==> src/rtl/crc_seq_pkg.sv <==
// Shared constants for the CRC frame sequencer: state encoding, byte width,
// default CRC length and the seed value the external engine loads on eng_seed.
package crc_seq_pkg;

    // Width of one upstream byte; bytes are serialized LSB first.
    localparam int BYTE_W = 8;

    // Default number of CRC output cycles.
    localparam int CRC_W_DEF = 8;

    // Seed the external CRC engine loads when eng_seed pulses.
    localparam logic [CRC_W_DEF-1:0] CRC_SEED = 8'hFF;

    // FSM state encoding, kept as plain constants for legacy tool flows.
    typedef logic [2:0] state_t;

    localparam state_t ST_IDLE  = 3'd0;
    localparam state_t ST_SEED  = 3'd1;
    localparam state_t ST_FILL  = 3'd2;
    localparam state_t ST_SHIFT = 3'd3;
    localparam state_t ST_CRC   = 3'd4;
    localparam state_t ST_DONE  = 3'd5;

    // True in the states where the shared bit/CRC counter runs.
    function automatic logic is_counting(input state_t s);
        return (s == ST_SHIFT) || (s == ST_CRC);
    endfunction

endpackage

==> src/rtl/crc_seq_bit_cnt.sv <==
// Loadable up-counter with a terminal-count flag. One instance counts the
// eight bit times of a byte in SHIFT and the CRC_W output cycles in CRC.
module crc_bit_cnt
    import crc_seq_pkg::*;
#(
    parameter int CNT_W = 4
) (
    input  logic             clk,
    input  logic             rst,
    input  logic             load,
    input  logic [CNT_W-1:0] load_val,
    input  logic             en,
    input  logic [CNT_W-1:0] term,
    output logic             tc
);

    logic [CNT_W-1:0] count;

    // Count register: load has priority over increment.
    always_ff @(posedge clk or negedge rst) begin
        if (!rst) begin
            count <= '0;
        end else if (load) begin
            count <= load_val;
        end else if (en) begin
            count <= count + CNT_W'(1);
        end
    end

    // Terminal count only reported while counting, so it is quiet in idle states.
    assign tc = en && (count == term);

endmodule

==> src/rtl/crc_seq.sv <==
// CRC frame sequencer: seeds an external serial CRC engine, accepts bytes
// through a valid/ready handshake with a one-entry holding register so that
// consecutive bytes stream without gaps, then clocks out CRC_W CRC bits.
// Every output is decoded from state, counter and internal registers only.
module crc_seq
    import crc_seq_pkg::*;
#(
    parameter int CRC_W = CRC_W_DEF,
    parameter int CNT_W = 4
) (
    input  logic              clk,
    input  logic              rst,
    input  logic              frm_start,
    input  logic              byte_valid,
    input  logic [BYTE_W-1:0] byte_data,
    input  logic              byte_last,
    output logic              byte_ready,
    output logic              eng_seed,
    output logic              eng_active,
    output logic              eng_bit,
    output logic              out_valid,
    output logic              busy,
    output logic              done,
    output logic              err
);

    state_t            state;
    state_t            nxt_state;

    logic [BYTE_W-1:0] shreg;
    logic              cur_last;

    logic [BYTE_W-1:0] hold_data;
    logic              hold_last;
    logic              hold_full;
    logic              last_seen;

    logic              xfer;
    logic              cnt_en;
    logic              cnt_load;
    logic              cnt_tc;
    logic [CNT_W-1:0]  cnt_term;

    logic              in_shift;
    logic              reload;
    logic              underrun;

    assign in_shift = (state == ST_SHIFT);
    assign xfer     = byte_valid && byte_ready;

    // Byte 7 done and the next byte is already waiting: swap it in seamlessly.
    assign reload   = in_shift && cnt_tc && !cur_last && hold_full;

    // Byte 7 done, frame not finished and nothing waiting: abort.
    assign underrun = in_shift && cnt_tc && !cur_last && !hold_full;

    // The counter runs in SHIFT and CRC and is cleared whenever it is idle or
    // has just hit its terminal count, so every SHIFT/CRC phase starts at 0.
    assign cnt_en   = is_counting(state);
    assign cnt_load = !cnt_en || cnt_tc;
    assign cnt_term = (state == ST_CRC) ? CNT_W'(CRC_W - 1) : CNT_W'(BYTE_W - 1);

    crc_bit_cnt #(
        .CNT_W (CNT_W)
    ) u_bit_cnt (
        .clk      (clk),
        .rst      (rst),
        .load     (cnt_load),
        .load_val ('0),
        .en       (cnt_en),
        .term     (cnt_term),
        .tc       (cnt_tc)
    );

    // State register.
    always_ff @(posedge clk or negedge rst) begin
        if (!rst) begin
            state <= ST_IDLE;
        end else begin
            state <= nxt_state;
        end
    end

    // Next-state decode.
    always_comb begin
        nxt_state = state;
        case (state)
            ST_IDLE: begin
                if (frm_start) begin
                    nxt_state = ST_SEED;
                end
            end
            ST_SEED: begin
                nxt_state = ST_FILL;
            end
            ST_FILL: begin
                if (xfer) begin
                    nxt_state = ST_SHIFT;
                end
            end
            ST_SHIFT: begin
                if (cnt_tc) begin
                    if (cur_last) begin
                        nxt_state = ST_CRC;
                    end else if (!hold_full) begin
                        nxt_state = ST_IDLE;
                    end
                end
            end
            ST_CRC: begin
                if (cnt_tc) begin
                    nxt_state = ST_DONE;
                end
            end
            ST_DONE: begin
                nxt_state = ST_IDLE;
            end
            default: begin
                nxt_state = ST_IDLE;
            end
        endcase
    end

    // Shift register and current-byte last flag: load from the bus in FILL,
    // from the holding register at a byte boundary, otherwise shift right.
    always_ff @(posedge clk or negedge rst) begin
        if (!rst) begin
            shreg    <= '0;
            cur_last <= 1'b0;
        end else if ((state == ST_FILL) && xfer) begin
            shreg    <= byte_data;
            cur_last <= byte_last;
        end else if (reload) begin
            shreg    <= hold_data;
            cur_last <= hold_last;
        end else if (in_shift) begin
            shreg    <= {1'b0, shreg[BYTE_W-1:1]};
        end
    end

    // Holding register and last_seen: a byte accepted during SHIFT waits here
    // until the current byte finishes. Both flags drop whenever a frame ends.
    always_ff @(posedge clk or negedge rst) begin
        if (!rst) begin
            hold_data <= '0;
            hold_last <= 1'b0;
            hold_full <= 1'b0;
            last_seen <= 1'b0;
        end else if ((state == ST_IDLE) || (state == ST_DONE) || underrun) begin
            hold_full <= 1'b0;
            last_seen <= 1'b0;
        end else begin
            if (in_shift && xfer) begin
                hold_data <= byte_data;
                hold_last <= byte_last;
                hold_full <= 1'b1;
            end else if (reload) begin
                hold_full <= 1'b0;
            end
            if (xfer && byte_last) begin
                last_seen <= 1'b1;
            end
        end
    end

    // Handshake: always ready in FILL; in SHIFT only while the holding slot is
    // free, the frame's last byte has not yet been taken, and this is not the
    // bit-7 cycle (where an empty slot means the frame is being aborted).
    always_comb begin
        byte_ready = 1'b0;
        case (state)
            ST_FILL:  byte_ready = 1'b1;
            ST_SHIFT: byte_ready = !hold_full && !last_seen && !cnt_tc;
            default:  byte_ready = 1'b0;
        endcase
    end

    // Engine-side and status outputs decoded from state.
    always_comb begin
        eng_seed   = (state == ST_SEED);
        eng_active = in_shift;
        eng_bit    = in_shift && shreg[0];
        out_valid  = (state == ST_CRC);
        busy       = (state != ST_IDLE);
        done       = (state == ST_DONE);
        err        = underrun;
    end

endmodule
==> config.mk <==
export PLATFORM = ihp-sg13g2
export DESIGN_NAME = crc_seq
export DESIGN_NICKNAME = d
export VERILOG_FILES = /design/src/rtl/crc_seq_pkg.sv /design/src/rtl/crc_seq_bit_cnt.sv /design/src/rtl/crc_seq.sv
export SDC_FILE = /design/constraint.sdc
export NUM_CORES = 1
export LEC_CHECK = 0
export BUFFER_PORTS_ARGS = -buffer_cell sg13g2_buf_2
export CAP_MARGIN = 20
export CORE_AREA = 20 20 97 100
export DETAILED_ROUTE_END_ITERATION = 10
export DIE_AREA = 0 0 117 120
export GPL_TIMING_DRIVEN = 1
export HOLD_SLACK_MARGIN = 0.06
export PLACE_DENSITY = 0.79
export SLEW_MARGIN = 10
export SYNTH_ARGS = -nofsm -noshare
export SYNTH_HDL_FRONTEND = slang
export SYNTH_HIERARCHICAL = 1
export SYNTH_SLANG_ARGS = --single-unit
==> constraint.sdc <==
create_clock -name clk -period 2.75 [get_ports clk]
set_input_delay 0.275 -clock clk [delete_from_list [all_inputs] [get_ports clk]]
set_output_delay 0.275 -clock clk [all_outputs]
set_load 0.05 [all_outputs]
Word level (Yosys, flattened, before mapping)

Index checks and enable logic that the tools add are counted.

Bits in registers: 27
Latch bits: 0
Bits in writable memories: 0
ROM bits: 0
Output and inout port bits: 8
Memories kept: 0

$add $sub $neg: 1
Multiply operators: 0
Div/mod/pow operators: 0
Order comparisons: 0
Equal/unequal tests: 11
Shifts and indexed selects: 0
Muxes and demuxes: 20
Bitwise operators: 1
Reductions and logical operators: 30

Operators with widths:

| cell                                                                  | number |
|---|---|
| 8-bit two-way mux                                                     | 3 |
| 3-bit two-way mux                                                     | 6 |
| 3-bit one-hot mux with 5 select lines                                 | 1 |
| 1-bit logical AND                                                     | 12 |
| 3-bit nonzero test                                                    | 3 |
| 4-bit two-way mux                                                     | 2 |
| 1-bit two-way mux                                                     | 7 |
| 3-bit by 2-bit equality test with 1-bit output, second input constant | 2 |
| 3-bit equality test, second input constant                            | 2 |
| 2-bit != test, second input constant                                  | 3 |
| 2-bit nonzero test                                                    | 3 |
| 1-bit logical NOT                                                     | 5 |
| 5-bit AND reduction                                                   | 1 |
| 4-bit by 1-bit adder with 4-bit output, second input constant         | 1 |
| 4-bit by 3-bit equality test with 1-bit output, second input constant | 1 |
| 1-bit logical OR                                                      | 4 |
| 3-bit by 1-bit equality test with 1-bit output, second input constant | 1 |
| 3-bit logical NOT                                                     | 1 |
| 3-bit != test, second input constant                                  | 1 |
| 2-bit by 1-bit != test with 1-bit output, second input constant       | 1 |
| 1-bit one-hot mux with 2 select lines                                 | 1 |
| 2-bit AND reduction                                                   | 1 |
| 1-bit inverter                                                        | 1 |

Depth between registers and ports, before layout

Gate-level depths: netlist of the first run.

Depth after elaboration: 10
Depth in mapped cells: 11

Cells and area by module

Netlist of the first run, hierarchy kept.

By module, submodules not included:

| module      | times used | cells an instance | area an instance (um2) |
|---|---|---|---|
| crc_seq     | 1          | 148               | 2420.4 |
| crc_bit_cnt | 1          | 29                | 442.7 |

Worst setup path after synthesis of the first run

No wires, ideal clock.

Path kind: register -> output
From: register state[1]
To: output port err
Arrival: 1.783 ns
Data required time: 2.475 ns
Path slack: 0.692 ns
Cell stages (with the launch flop): 8
Buffers on the path: 1
Cells stage by stage: dfrbpq_1 > buf_2 > or2_1 > o21ai_1 > nand4_1 > nor4_1 > inv_1 > nor4_1

Cells in the longest elaborated chain, start to end: 6
Elaborated cells between the ends (all ways): 7
Those cells by class: eq/ne: 2; reduce/logical: 5

Ends and longest elaborated chain:

| what                                                                                  | RTL line              | RTL |
|---|---|---|
| from (decl)                                                                           | crc_seq.sv:27         | `state_t state;` |
| from (signal assigned)                                                                | crc_seq.sv:80         | `state <= nxt_state;` |
| 3-bit by 2-bit equality test with 1-bit output or 3-bit equality test (tied branches) | crc_seq_pkg.sv:26     | `return (s == ST_SHIFT) \|\| (s == ST_CRC);` |
| 1-bit logical OR (*)                                                                  | crc_seq_pkg.sv:26     |  |
| via cnt_en                                                                            | crc_seq.sv:39         | `logic cnt_en;` |
| 1-bit logical AND (*)                                                                 | crc_seq_bit_cnt.sv:31 | `assign tc = en && (count == term);` |
| via cnt_tc                                                                            | crc_seq.sv:41         | `logic cnt_tc;` |
| 1-bit logical AND (*) (3 in a row)                                                    | crc_seq.sv:55         | `assign underrun = in_shift && cnt_tc && !cur_last && !hold_full;` |
| to (decl)                                                                             | crc_seq.sv:24         | `output logic err` |

The timed path passes the listed nets; every way through them passes the cells marked *.

Worst setup path in the final report of the first run

From: register state[0]
To: output port err

The elaborated chain is that of the path after synthesis.

==> results of run 1 <==
logic make-up after synthesis:
| group | share of synthesized area, % |
|---|---|
| AND/OR/NAND/NOR | 18.0 |
| flip-flops | 46.2 |
| other | 0.507 |
| multiplexers | 11.4 |
| AO/OA/AOI/OAI | 15.6 |
| buffers and inverters | 5.77 |
| XOR/XNOR | 2.53 |
area by class of cell:
class	instances	area (um2)	area share, %
Multi-Input combinational cell	129	1360	42.9
Sequential cell	27	1320	41.7
Timing Repair Buffer	34	285	8.99
Tie cell	11	79.8	2.52
Clock buffer	5	72.6	2.29
Inverter	8	43.5	1.37
Clock inverter	1	5.44	0.172
worst paths after layout:
path	startpoint	to	slack [ns]	depth (start not counted)
max in group asynchronous	rst	state[2]$_DFFE_PN0P_	1.91	3
setup / recovery	state[0]$_DFFE_PN0P_	err	0.31	8
hold / removal	byte_data[4]	hold_data[4]$_DFFE_PN0P_	0.28	2
hold reg to reg	shreg[0]$_DFFE_PN0P_	shreg[0]$_DFFE_PN0P_	0.29	2
min in group asynchronous	rst	hold_data[5]$_DFFE_PN0P_	0.31	1
setup reg to reg	state[0]$_DFFE_PN0P_	shreg[6]$_DFFE_PN0P_	0.34	10
cells in the mapped netlist (all sizes together) (4+ instances only):
cell,number,area [um2]
nand2b,14,127
buf,11,122
nand2,18,131
dfrbpq,27,1320
a21oi,29,263
nor2,4,29.0
inv,8,43.5
mux2,18,327
nor3,5,45.4
o21ai,16,145
power breakdown:
part / total, mW / internal, mW / switching [mW]
combinational: 0.649 / 0.277 / 0.372
sequential: 0.874 / 0.793 / 0.0803
clock: 0.149 / 0.0684 / 0.0803
per-stage QoR:
step | hold slack (ns) | setup WS (ns) | cells
4_1_cts | 0.273 | 0.351 | 215
2_1_floorplan | 0.261 | 0.692 | 186
3_5_place_dp | 0.280 | 0.399 | 209
3_3_place_gp | 0.271 | 0.593 | 209
6_report | 0.275 | 0.308 | 215
5_1_grt | 0.273 | 0.179 | 215
layer usage:
metal   share of wire, %  global-route usage, %  up-vias
Metal2                53                   12.4      573
Metal4               2.4                      0        0
Metal3                44                   7.71       27
Metal1                 -                      -      693
Metal5                 0                      0        -
flip-flops by register name (all words and copies together) (netlist names):
| register | cells |
|---|---|
| u_bit_cnt/count | 4 |
| hold_data | 8 |
| hold_last | 1 |
| cur_last | 1 |
| shreg | 8 |
| last_seen | 1 |
| hold_full | 1 |
| state | 3 |
==> key figures, run 1 <==
Final layout
  – Finished Cell Area: 0.00317 mm2
  – Area Growth Syn to Fin: 10.7%
  – Post-layout util: 54.6%
  – Nets: 229
  – Most common cell after layout, fill and taps aside: a21oi_1
  – Share of cells above drive strength 1: 12.6%
  – Antenna cell count: 0
  – Commonest non-fill, non-tap cells in the layout: 29 x a21oi_1, 27 x dfrbpq_1, 21 x buf_2
  – Fill count: 329

Timing
  – Fmax: 410 MHz
  – Max-slew headroom: 83.2%
  – Actual slew at the worst max-slew pin: 0.421 ns
  – Worst Clk Skew: 0.00488 ns
  – Final Max Tran Viols: 0
  – Hold Violations, Final: 0
  – TNS Setup: 0 ns
  – Final Setup Violations: 0
  – Max-fanout violation count: 0
  – RSZ-0062 raised after global routing: no
  – Final Critical Period: 2.44 ns
  – Final Cycle Share: 88.8%

Detailed routing
  – Metal3 WL: 2.13 mm
  – Vias: 1,293
  – Drc violations: 0
  – Via/cell ratio: 6.01
  – Metal2 WL: 2.56 mm
  – Routed wire per std cell: 22.3 um
  – Final WL: 4.80 mm
  – Metal4 wire len: 113 um
  – Post-detailed-route count of antenna-violating nets: 0
  – Drt first pass iters: 4
  – Initial DRC Count: 48

Flow run
  – MaxCap Viol Count: 0

Worst setup path
  – Critical Path, Cell by Cell: buf_1, nand3b_1, o21ai_1, nand4_1, nor4_1, inv_1, nor4_1, buf_2
  – Crit path required time: 2.48 ns
  – Crit end category: output pin
  – Startpoint types: flip-flop
  – CP bufs+invs: 3
  – Worst Path Arrival: 2.17 ns
  – Critical Path Slowest Stage Cell: nand3b_1
  – Crit-path leading delay family: simple AND/OR/NAND/NOR gates
  – CP most frequent cell: nor4_1
  – Critical path type: flip-flop to output pin
  – CP peak stage delay: 0.30 ns
  – Crit Path Max Fanout: 7

Global routing
  – Grt ovf: 0
  – First-pass GRT wire length: 7.65 mm
  – Vias in the first global route: 1,331
  – Gr usage total: 4.85%
  – Pin count of the biggest net entering global routing: 9
  – Initial antenna violation count: 0

Clocking
  – Setup Buffers After CTS: 0
  – # clock sinks: 27
  – Clk buf depth: 2
  – Hold Buf Count CTS: 0
  – H-tree Lvls: 2
  – CTS clk-pin slew, worst paths: 0.05 ns
  – Root Buffer: buf_4
  – Resize count post-CTS: 0
  – CTS tree: built
  – CTS Buf Count: 5
  – Worst-Skew Late Latency: 0.19 ns

Yosys
  – Primary FF master, synth: dfrbpq_1
  – YS warnings: 4
  – FF+latch count, synth: 27
  – Post-Syn Instances: 177
  – Synthesized cell area: 0.00286 mm2
  – Count of cell types in the netlist: 29
  – Sequential fraction of the synthesis area: 46.2%
  – Syn Area/Cell: 16.2 um2

Place
  – GP Congestion: 0.472
  – Post-Place Cell Area: 0.00309 mm2
  – DPL Wire Length: 3.79 mm
  – PortBufs: 20

Power and ir drop
  – Tot Pwr: 1.67 mW
  – Worst IR Drop VDD: 3.56 mV
  – PwrDens: 527 mW/mm2
  – Pleak: 180 nW

Worst hold path
  – Type of the tightest min-delay check: primary input to flip-flop

Floorplanning
  – Total core area: 0.00581 mm2
  – Initial Util: 49.3%
  – Tap cells: 0
  – Row cnt: 20
  – Die width: 117 um
  – Die Area: 0.0140 mm2
  – DIE HEIGHT: 120 um
  – I/O pins: 21

Outcome
  – Status: complete, no violations
Power figures use the tool's default switching activity.
==> run 2, diff against run 1 <==
PLACE_DENSITY = 0.75   (was 0.79)
==> run 2 against run 1 <==
Compared with the run above: flip-flop and latch count stayed put; sequential power up 0.6%; non-clock buffer count up 1; final area is 0.17% higher; clock skew down 0.0016 ns; routed wire length increased by 3.0%; critical path depth stayed put; via count up 3.4%; largest power group unchanged.
==> key figures, run 2 (synthesis results as in run 1) <==
Power and ir drop
  – NetSw: 535 uW (+0.44%)
  – Pleak: 177 nW (-1.5%)
  – Worst IR Drop VDD: 4.33 mV (+22%)
  – Switching portion of total power: 32.0% (+0.098 points)
  – Part of the power in registers: 52.5% (+0.2 points)
  – Internal power: 1.14 mW (about the same)
  – PwrDens: 527 mW/mm2 (about the same)
  – Gate power share: 38.2% (-0.6 points)
  – Clock power frac: 9.2% (+0.3 points)

Floorplanning
  – DIE HEIGHT: 120 um (unchanged)
  – Initial Util: 49.3% (unchanged)
  – Die width: 117 um (unchanged)
  – Total core area: 0.00581 mm2 (unchanged)
  – I/O pins: 21 (unchanged)
  – Die Area: 0.0140 mm2 (unchanged)
  – Row cnt: 20 (unchanged)
  – Tap cells: 0 (unchanged)

Place
  – GP Congestion: 0.483 (+2.4%)
  – PortBufs: 20 (unchanged)
  – DPL Wire Length: 3.87 mm (+2.1%)
  – Post-Place Cell Area: 0.00310 mm2 (+0.18%)
  – Placement Setup Slack: 0.495 ns (+0.0961 ns)

Final layout
  – Area Growth Syn to Fin: 10.9%
  – Antenna cell count: 0 (unchanged)
  – Share of cells above drive strength 1: 12.0% (-0.52 points)
  – Post-layout util: 54.7% (+0.094 points)
  – Fill count: 341 (+3.6%)
  – Biggest registers after layout: hold_data x8, shreg x8, u_bit_cnt/count x4
  – Finished Cell Area: 0.00318 mm2 (+0.17%)
  – Commonest non-fill, non-tap cells in the layout: 29 x a21oi_1, 27 x dfrbpq_1, 20 x buf_2
  – Nets: 230 (+0.44%)
  – Most common cell after layout, fill and taps aside: a21oi_1

Detailed routing
  – Post-detailed-route count of antenna-violating nets: 0 (unchanged)
  – Drc violations: 0 (unchanged)
  – Final WL: 4.95 mm (+3.0%)
  – Metal4 wire len: 179 um (+58%)
  – Drt first pass iters: 4 (unchanged)
  – Initial DRC Count: 46 (-4.2%)
  – DR top layer: Metal4
  – Routed wire per std cell: 22.9 um (+2.6%)
  – Metal3 WL: 2.20 mm (+3.4%)
  – Vias: 1,337 (+3.4%)
  – Metal2 WL: 2.57 mm (+0.31%)
  – Via/cell ratio: 6.19 (+2.9%)

Outcome
  – Status: complete, no violations

Global routing
  – Grt ovf: 0 (unchanged)
  – Pin count of the biggest net entering global routing: 9 (unchanged)
  – Vias in the first global route: 1,314 (-1.3%)
  – First-pass GRT wire length: 8.04 mm (+5.0%)
  – Initial antenna violation count: 0 (unchanged)
  – Gr usage total: 5.15% (+0.29 points)

Timing
  – RSZ-0062 raised after global routing: no
  – Worst Clk Skew: 0.00332 ns (-0.00156 ns)
  – Actual slew at the worst max-slew pin: 0.407 ns (-0.0134 ns)
  – Final Critical Period: 2.29 ns (-0.148 ns)
  – Max-slew headroom: 83.8% (+0.53 points)
  – TNS Setup: 0 ns (unchanged)
  – Max-fanout violation count: 0 (unchanged)
  – Smallest hold slack: 0.267 ns (-0.00857 ns)
  – Post-route setup slack: 0.456 ns (+0.148 ns)
  – Final Max Tran Viols: 0 (unchanged)
  – Hold Violations, Final: 0 (unchanged)
  – Fmax: 436 MHz (+6.4%)
  – Final Setup Violations: 0 (unchanged)
  – Final Cycle Share: 83.4% (-5.4 points)

Worst setup path
  – Crit Reg-Reg Startpoint: state[2]$_DFFE_PN0P_
  – Crit path required time: 2.48 ns (about the same)
  – Critical path type: flip-flop to output pin
  – CP most frequent cell: nor4_1
  – CP peak stage delay: 0.26 ns (-0.04 ns)
  – Startpoint types: flip-flop
  – Worst Path Arrival: 2.02 ns (-0.15 ns)
  – Worst-case reg-to-reg path depth: 10 (unchanged)
  – Crit Path Max Fanout: 7 (unchanged)
  – CP endpoint: err
  – Crit end category: output pin
  – CP bufs+invs: 3 (unchanged)
  – Critical Path Slowest Stage Cell: nand3b_1
  – Crit path from: state[2]$_DFFE_PN0P_
  – Critical Path, Cell by Cell: buf_1, nand3b_1, o21ai_1, nand4_1, nor4_1, inv_1, nor4_1, buf_2
  – Setup slack, reg-to-reg: 0.46 ns (+0.12 ns)
  – Reg2reg end: shreg[6]$_DFFE_PN0P_
  – Crit-path leading delay family: simple AND/OR/NAND/NOR gates
  – Levels on crit path: 8 (unchanged)

Clocking
  – CTS tree: built
  – Clk buf depth: 2 (unchanged)
  – # clock sinks: 27 (unchanged)
  – Worst-Skew Late Latency: 0.20 ns (about the same)
  – CTS Buf Count: 5 (unchanged)
  – CTS clk-pin slew, worst paths: 0.05 ns (about the same)
  – Setup Buffers After CTS: 0 (unchanged)
  – H-tree Lvls: 2 (unchanged)
  – Hold Buf Count CTS: 0 (unchanged)
  – Resize count post-CTS: 0 (unchanged)
  – Root Buffer: buf_4

Worst hold path
  – Type of the tightest min-delay check: primary input to flip-flop

Flow run
  – MaxCap Viol Count: 0 (unchanged)
run 2: cell types whose count changed in the layout (fill, tap and decap cells not counted), sizes merged:
| cell | delta |
|---|---|
| buf | +1 |
run 2: worst min-delay path by stage:
stage	end	slack, ns	start	cells past startpoint
floorplan	shreg[0]$_DFFE_PN0P_	0.26	shreg[0]$_DFFE_PN0P_	2
global placement	shreg[4]$_DFFE_PN0P_	0.27	shreg[4]$_DFFE_PN0P_	2
detailed placement	last_seen$_DFFE_PN0P_	0.28	last_seen$_DFFE_PN0P_	2
CTS	hold_data[0]$_DFFE_PN0P_	0.27	byte_data[0]	2
global route	hold_data[5]$_DFFE_PN0P_	0.26	byte_data[5]	2
finish	hold_data[0]$_DFFE_PN0P_	0.27	byte_data[0]	2
run 2: power by group through the flow:
| stage | clock (mW) | sequential (mW) | combinational (mW) |
|---|---|---|---|
| after floorplan | 0 | 0.854 | 0.544 |
| after global placement | 0 | 0.885 | 0.629 |
| after detailed placement | 0 | 0.888 | 0.637 |
| after CTS | 0.155 | 0.880 | 0.642 |
| after global routing | 0.171 | 0.897 | 0.706 |
| final | 0.155 | 0.879 | 0.640 |
run 2: metal layers:
metal / up-vias / global-route usage [%]
Metal1: 697 / -
Metal2: 604 / 13.0
Metal3: 36 / 8.27
Metal4: 0 / 0
Metal5: - / 0
run 2: cell type report:
cell class	instances	area, um2	area share (%)
inverter	8	43.5	1.37
tie	11	79.8	2.51
timing repair buffer	35	290	9.14
multi-input combinational	129	1360	42.9
sequential	27	1320	41.7
clock inverter	1	5.44	0.171
clock buffer	5	72.6	2.29
run 2: stage by stage:
stage / cells / power [mW]
global route: 216 / 1.77
finish: 216 / 1.67
detailed placement: 210 / 1.53
CTS: 216 / 1.68
global placement: 210 / 1.51
floorplan: 186 / 1.40
==> run 3, diff against run 2 <==
ABC_AREA = 1   (was unset)
CORE_AREA = 20 20 96 99   (was 20 20 97 100)
DIE_AREA = 0 0 116 119   (was 0 0 117 120)
PLACE_DENSITY = 0.78   (was 0.75)
clock period = 1.9 ns   (was 2.75 ns; I/O delays follow)
==> run 3 against run 2 <==
Compared with the run above: worst hold slack got worse by 0.090 ns; core utilization fell by 0.32 points; highest routed layer unchanged; via count fell by 1.5%; count of clock-buffer cells in the layout did not move; critical path type unchanged; combinational power rose by 11%; critical endpoint unchanged; cell count rose by 12%; register-to-register slack got worse by 0.20 ns; clock skew rose by 0.0022 ns; flip-flop and latch count did not move; routed wire length fell by 10%.
==> key figures, run 3 <==
Final layout
  – Finished Cell Area: 0.00312 mm2 (-1.8%)
  – Nets: 256 (+11%)
  – Share of cells above drive strength 1: 15.3% (+3.3 points)
  – Antenna cell count: 0 (unchanged)
  – Area Growth Syn to Fin: 12.5%
  – Biggest registers after layout: hold_data x8, shreg x8, u_bit_cnt/count x4
  – Fill count: 324 (-5.0%)
  – Commonest non-fill, non-tap cells in the layout: 51 x nand2_1, 27 x inv_1, 27 x dfrbpq_1
  – Most common cell after layout, fill and taps aside: nand2_1
  – Post-layout util: 54.4% (-0.32 points)

Timing
  – Hold Violations, Final: 0 (unchanged)
  – Final Critical Period: 1.73 ns
  – Worst Clk Skew: 0.00549 ns (+0.00216 ns)
  – Max-slew headroom: 87.6% (+3.9 points)
  – Max-fanout violation count: 0 (unchanged)
  – Final Setup Violations: 0 (unchanged)
  – Final Max Tran Viols: 0 (unchanged)
  – Smallest hold slack: 0.177 ns (-0.0896 ns)
  – Fmax: 578 MHz
  – Actual slew at the worst max-slew pin: 0.310 ns (-0.0975 ns)
  – Final Cycle Share: 91.0%

Place
  – GP Congestion: 0.491 (+1.5%)
  – PortBufs: 20 (unchanged)
  – Post-Place Cell Area: 0.00303 mm2 (-2.1%)
  – DPL Wire Length: 3.44 mm (-11%)

Floorplanning
  – Die Area: 0.0138 mm2 (-1.7%)
  – Row cnt: 20 (unchanged)
  – DIE HEIGHT: 119 um (-0.83%)
  – Initial Util: 48.3% (-0.99 points)
  – Die width: 116 um (-0.85%)
  – Tap cells: 0 (unchanged)
  – I/O pins: 21 (unchanged)
  – Total core area: 0.00573 mm2 (-1.3%)

Yosys
  – Syn Area/Cell: 13.8 um2 (-15%)
  – Post-synth top area cell: dfrbpq_1
  – Commonest cells post-synth: 51 x nand2_1, 27 x dfrbpq_1, 26 x inv_1
  – Primary FF master, synth: dfrbpq_1
  – Area contributors post-synth: dfrbpq_1 48%, nand2_1 13%, nand3_1 7.5%, inv_1 5.1%, o21ai_1 4.6%
  – Post-synth top area share: 47.7% (+1.5 points)
  – Post-Syn Instances: 201 (+14%)
  – Synthesized cell area: 0.00277 mm2 (-3.2%)
  – FF+latch count, synth: 27 (unchanged)
  – YS warnings: 4 (unchanged)
  – Sequential fraction of the synthesis area: 47.7% (+1.5 points)
  – Count leader, synth: nand2_1
  – Count of cell types in the netlist: 26 (-10%)

Global routing
  – Initial antenna violation count: 0 (unchanged)
  – Gr usage total: 4.82% (-0.33 points)
  – Vias in the first global route: 1,374 (+4.6%)
  – First-pass GRT wire length: 7.60 mm (-5.4%)
  – Pin count of the biggest net entering global routing: 9 (unchanged)
  – Grt ovf: 0 (unchanged)

Detailed routing
  – Routed wire per std cell: 18.3 um (-20%)
  – Vias: 1,317 (-1.5%)
  – Final WL: 4.43 mm (-10%)
  – Via/cell ratio: 5.44 (-12%)
  – Drc violations: 0 (unchanged)
  – Drt first pass iters: 4 (unchanged)
  – Initial DRC Count: 60 (+30%)
  – Post-detailed-route count of antenna-violating nets: 0 (unchanged)

Outcome
  – Status: complete, no violations

Clocking
  – H-tree Lvls: 2 (unchanged)
  – CTS Buf Count: 5 (unchanged)
  – Worst-Skew Late Latency: 0.20 ns (about the same)
  – CTS tree: built
  – Clk buf depth: 2 (unchanged)
  – # clock sinks: 27 (unchanged)
  – Hold Buf Count CTS: 0 (unchanged)
  – Resize count post-CTS: 0 (unchanged)
  – Root Buffer: buf_4
  – CTS clk-pin slew, worst paths: 0.05 ns (about the same)

Worst hold path
  – Type of the tightest min-delay check: primary input to flip-flop
  – Hold Crit Depth: 3 (+1)

Power and ir drop
  – Worst IR Drop VDD: 5.23 mV (+21%)
  – Tot Pwr: 2.15 mW (+29%)
  – PwrDens: 690 mW/mm2 (+31%)
  – Pleak: 177 nW (+0.23%)

Worst setup path
  – Startpoint types: flip-flop
  – Crit end category: output pin
  – Critical Path Slowest Stage Cell: dfrbpq_1
  – Crit path required time: 1.71 ns (-0.77 ns)
  – Worst-case reg-to-reg path depth: 11 (+1)
  – Crit Path Max Fanout: 5 (-2)
  – Critical Path, Cell by Cell: inv_4, nor3_2, nand2b_1, inv_1, a21oi_1, nand2_1, nor2_1, inv_1, nor3_2, inv_1, nor2_2, buf_2
  – CP most frequent cell: inv_1
  – CP peak stage delay: 0.25 ns (about the same)
  – Worst Path Arrival: 1.54 ns (-0.48 ns)
  – Critical path type: flip-flop to output pin

Flow run
  – MaxCap Viol Count: 0 (unchanged)
run 3: changes by cell type after synthesis, sizes merged, moves of 5 or more:
cell    before  now
a21oi       29   13
nor2         4   15
a22oi        1    6
nand3        2   23
nand2b      14    2
nand2       18   52
mux2        18    0
buf         11    5
inv          8   29
run 3: layer usage:
| layer | track usage (%) | up-vias | wire length, um | part of all wire [%] |
|---|---|---|---|---|
| Metal4 | 0 | 0 | 52 | 1.2 |
| Metal3 | 7.51 | 9 | 1940 | 44 |
| Metal2 | 12.4 | 564 | 2440 | 55 |
| Metal5 | 0 | - | 0 | 0 |
| Metal1 | - | 744 | - | - |
run 3: final cells by class:
type                    count  area (um2)  share of cell area (%)
multi-input cells         138        1200                    38.6
clock inverters             1        5.44                   0.175
clock buffers               5        72.6                    2.33
flip-flops and latches     27        1320                    42.4
tie cells                  10        72.6                    2.33
inverters                  29         171                    5.47
repair buffers             32         270                    8.67
run 3: path summary, 6_finish.rpt:
check | from | endpoint | slack [ns]
worst min-delay path | byte_data[7] | hold_data[7]$_DFFE_PN0P_ | 0.18
max in group asynchronous | rst | shreg[2]$_DFFE_PN0P_ | 1.22
worst min register to register | hold_data[7]$_DFFE_PN0P_ | hold_data[7]$_DFFE_PN0P_ | 0.30
worst max-delay path | state[2]$_DFFE_PN0P_ | err | 0.17
worst max register to register | state[1]$_DFFE_PN0P_ | hold_data[0]$_DFFE_PN0P_ | 0.26
min in group asynchronous | rst | hold_data[6]$_DFFE_PN0P_ | 0.21
run 3: logic make-up after synthesis:
group | share of synthesized area, %
other | 0.524
buffers and inverters | 8.71
AOI/OAI and AO/OA | 11.8
DFF | 47.7
xor gates and xnor gates | 1.05
and+or+nand+nor | 30.1
run 3: per-stage QoR:
step | TNS [ns] | setup WS (ns) | cells
after floorplan | 0 | 0.0595 | 209
after global placement | 0 | 0.278 | 235
after detailed placement | 0 | 0.225 | 235
after CTS | 0 | 0.0755 | 241
after global routing | -0.00355 | -0.00355 | 242
final | 0 | 0.170 | 242
run 3: where the power goes:
| group | switching (mW) | internal [mW] | total (mW) |
|---|---|---|---|
| Clock | 0.117 | 0.0990 | 0.216 |
| Sequential | 0.125 | 1.10 | 1.23 |
| Combinational | 0.457 | 0.251 | 0.708 |
| Total | 0.699 | 1.45 | 2.15 |
run 3: critical path, delay by kind of cell (launching register included):
kind	cells	cell delay (ns)
compound gates	1	0.07
buf+inv	5	0.43
flops	1	0.25
simple gates	6	0.60
run 3: repair_timing:
item                       CTS  global route
hold endpoints to repair     0             0
setup buffers                0             1
setup endpoints to repair    0             1
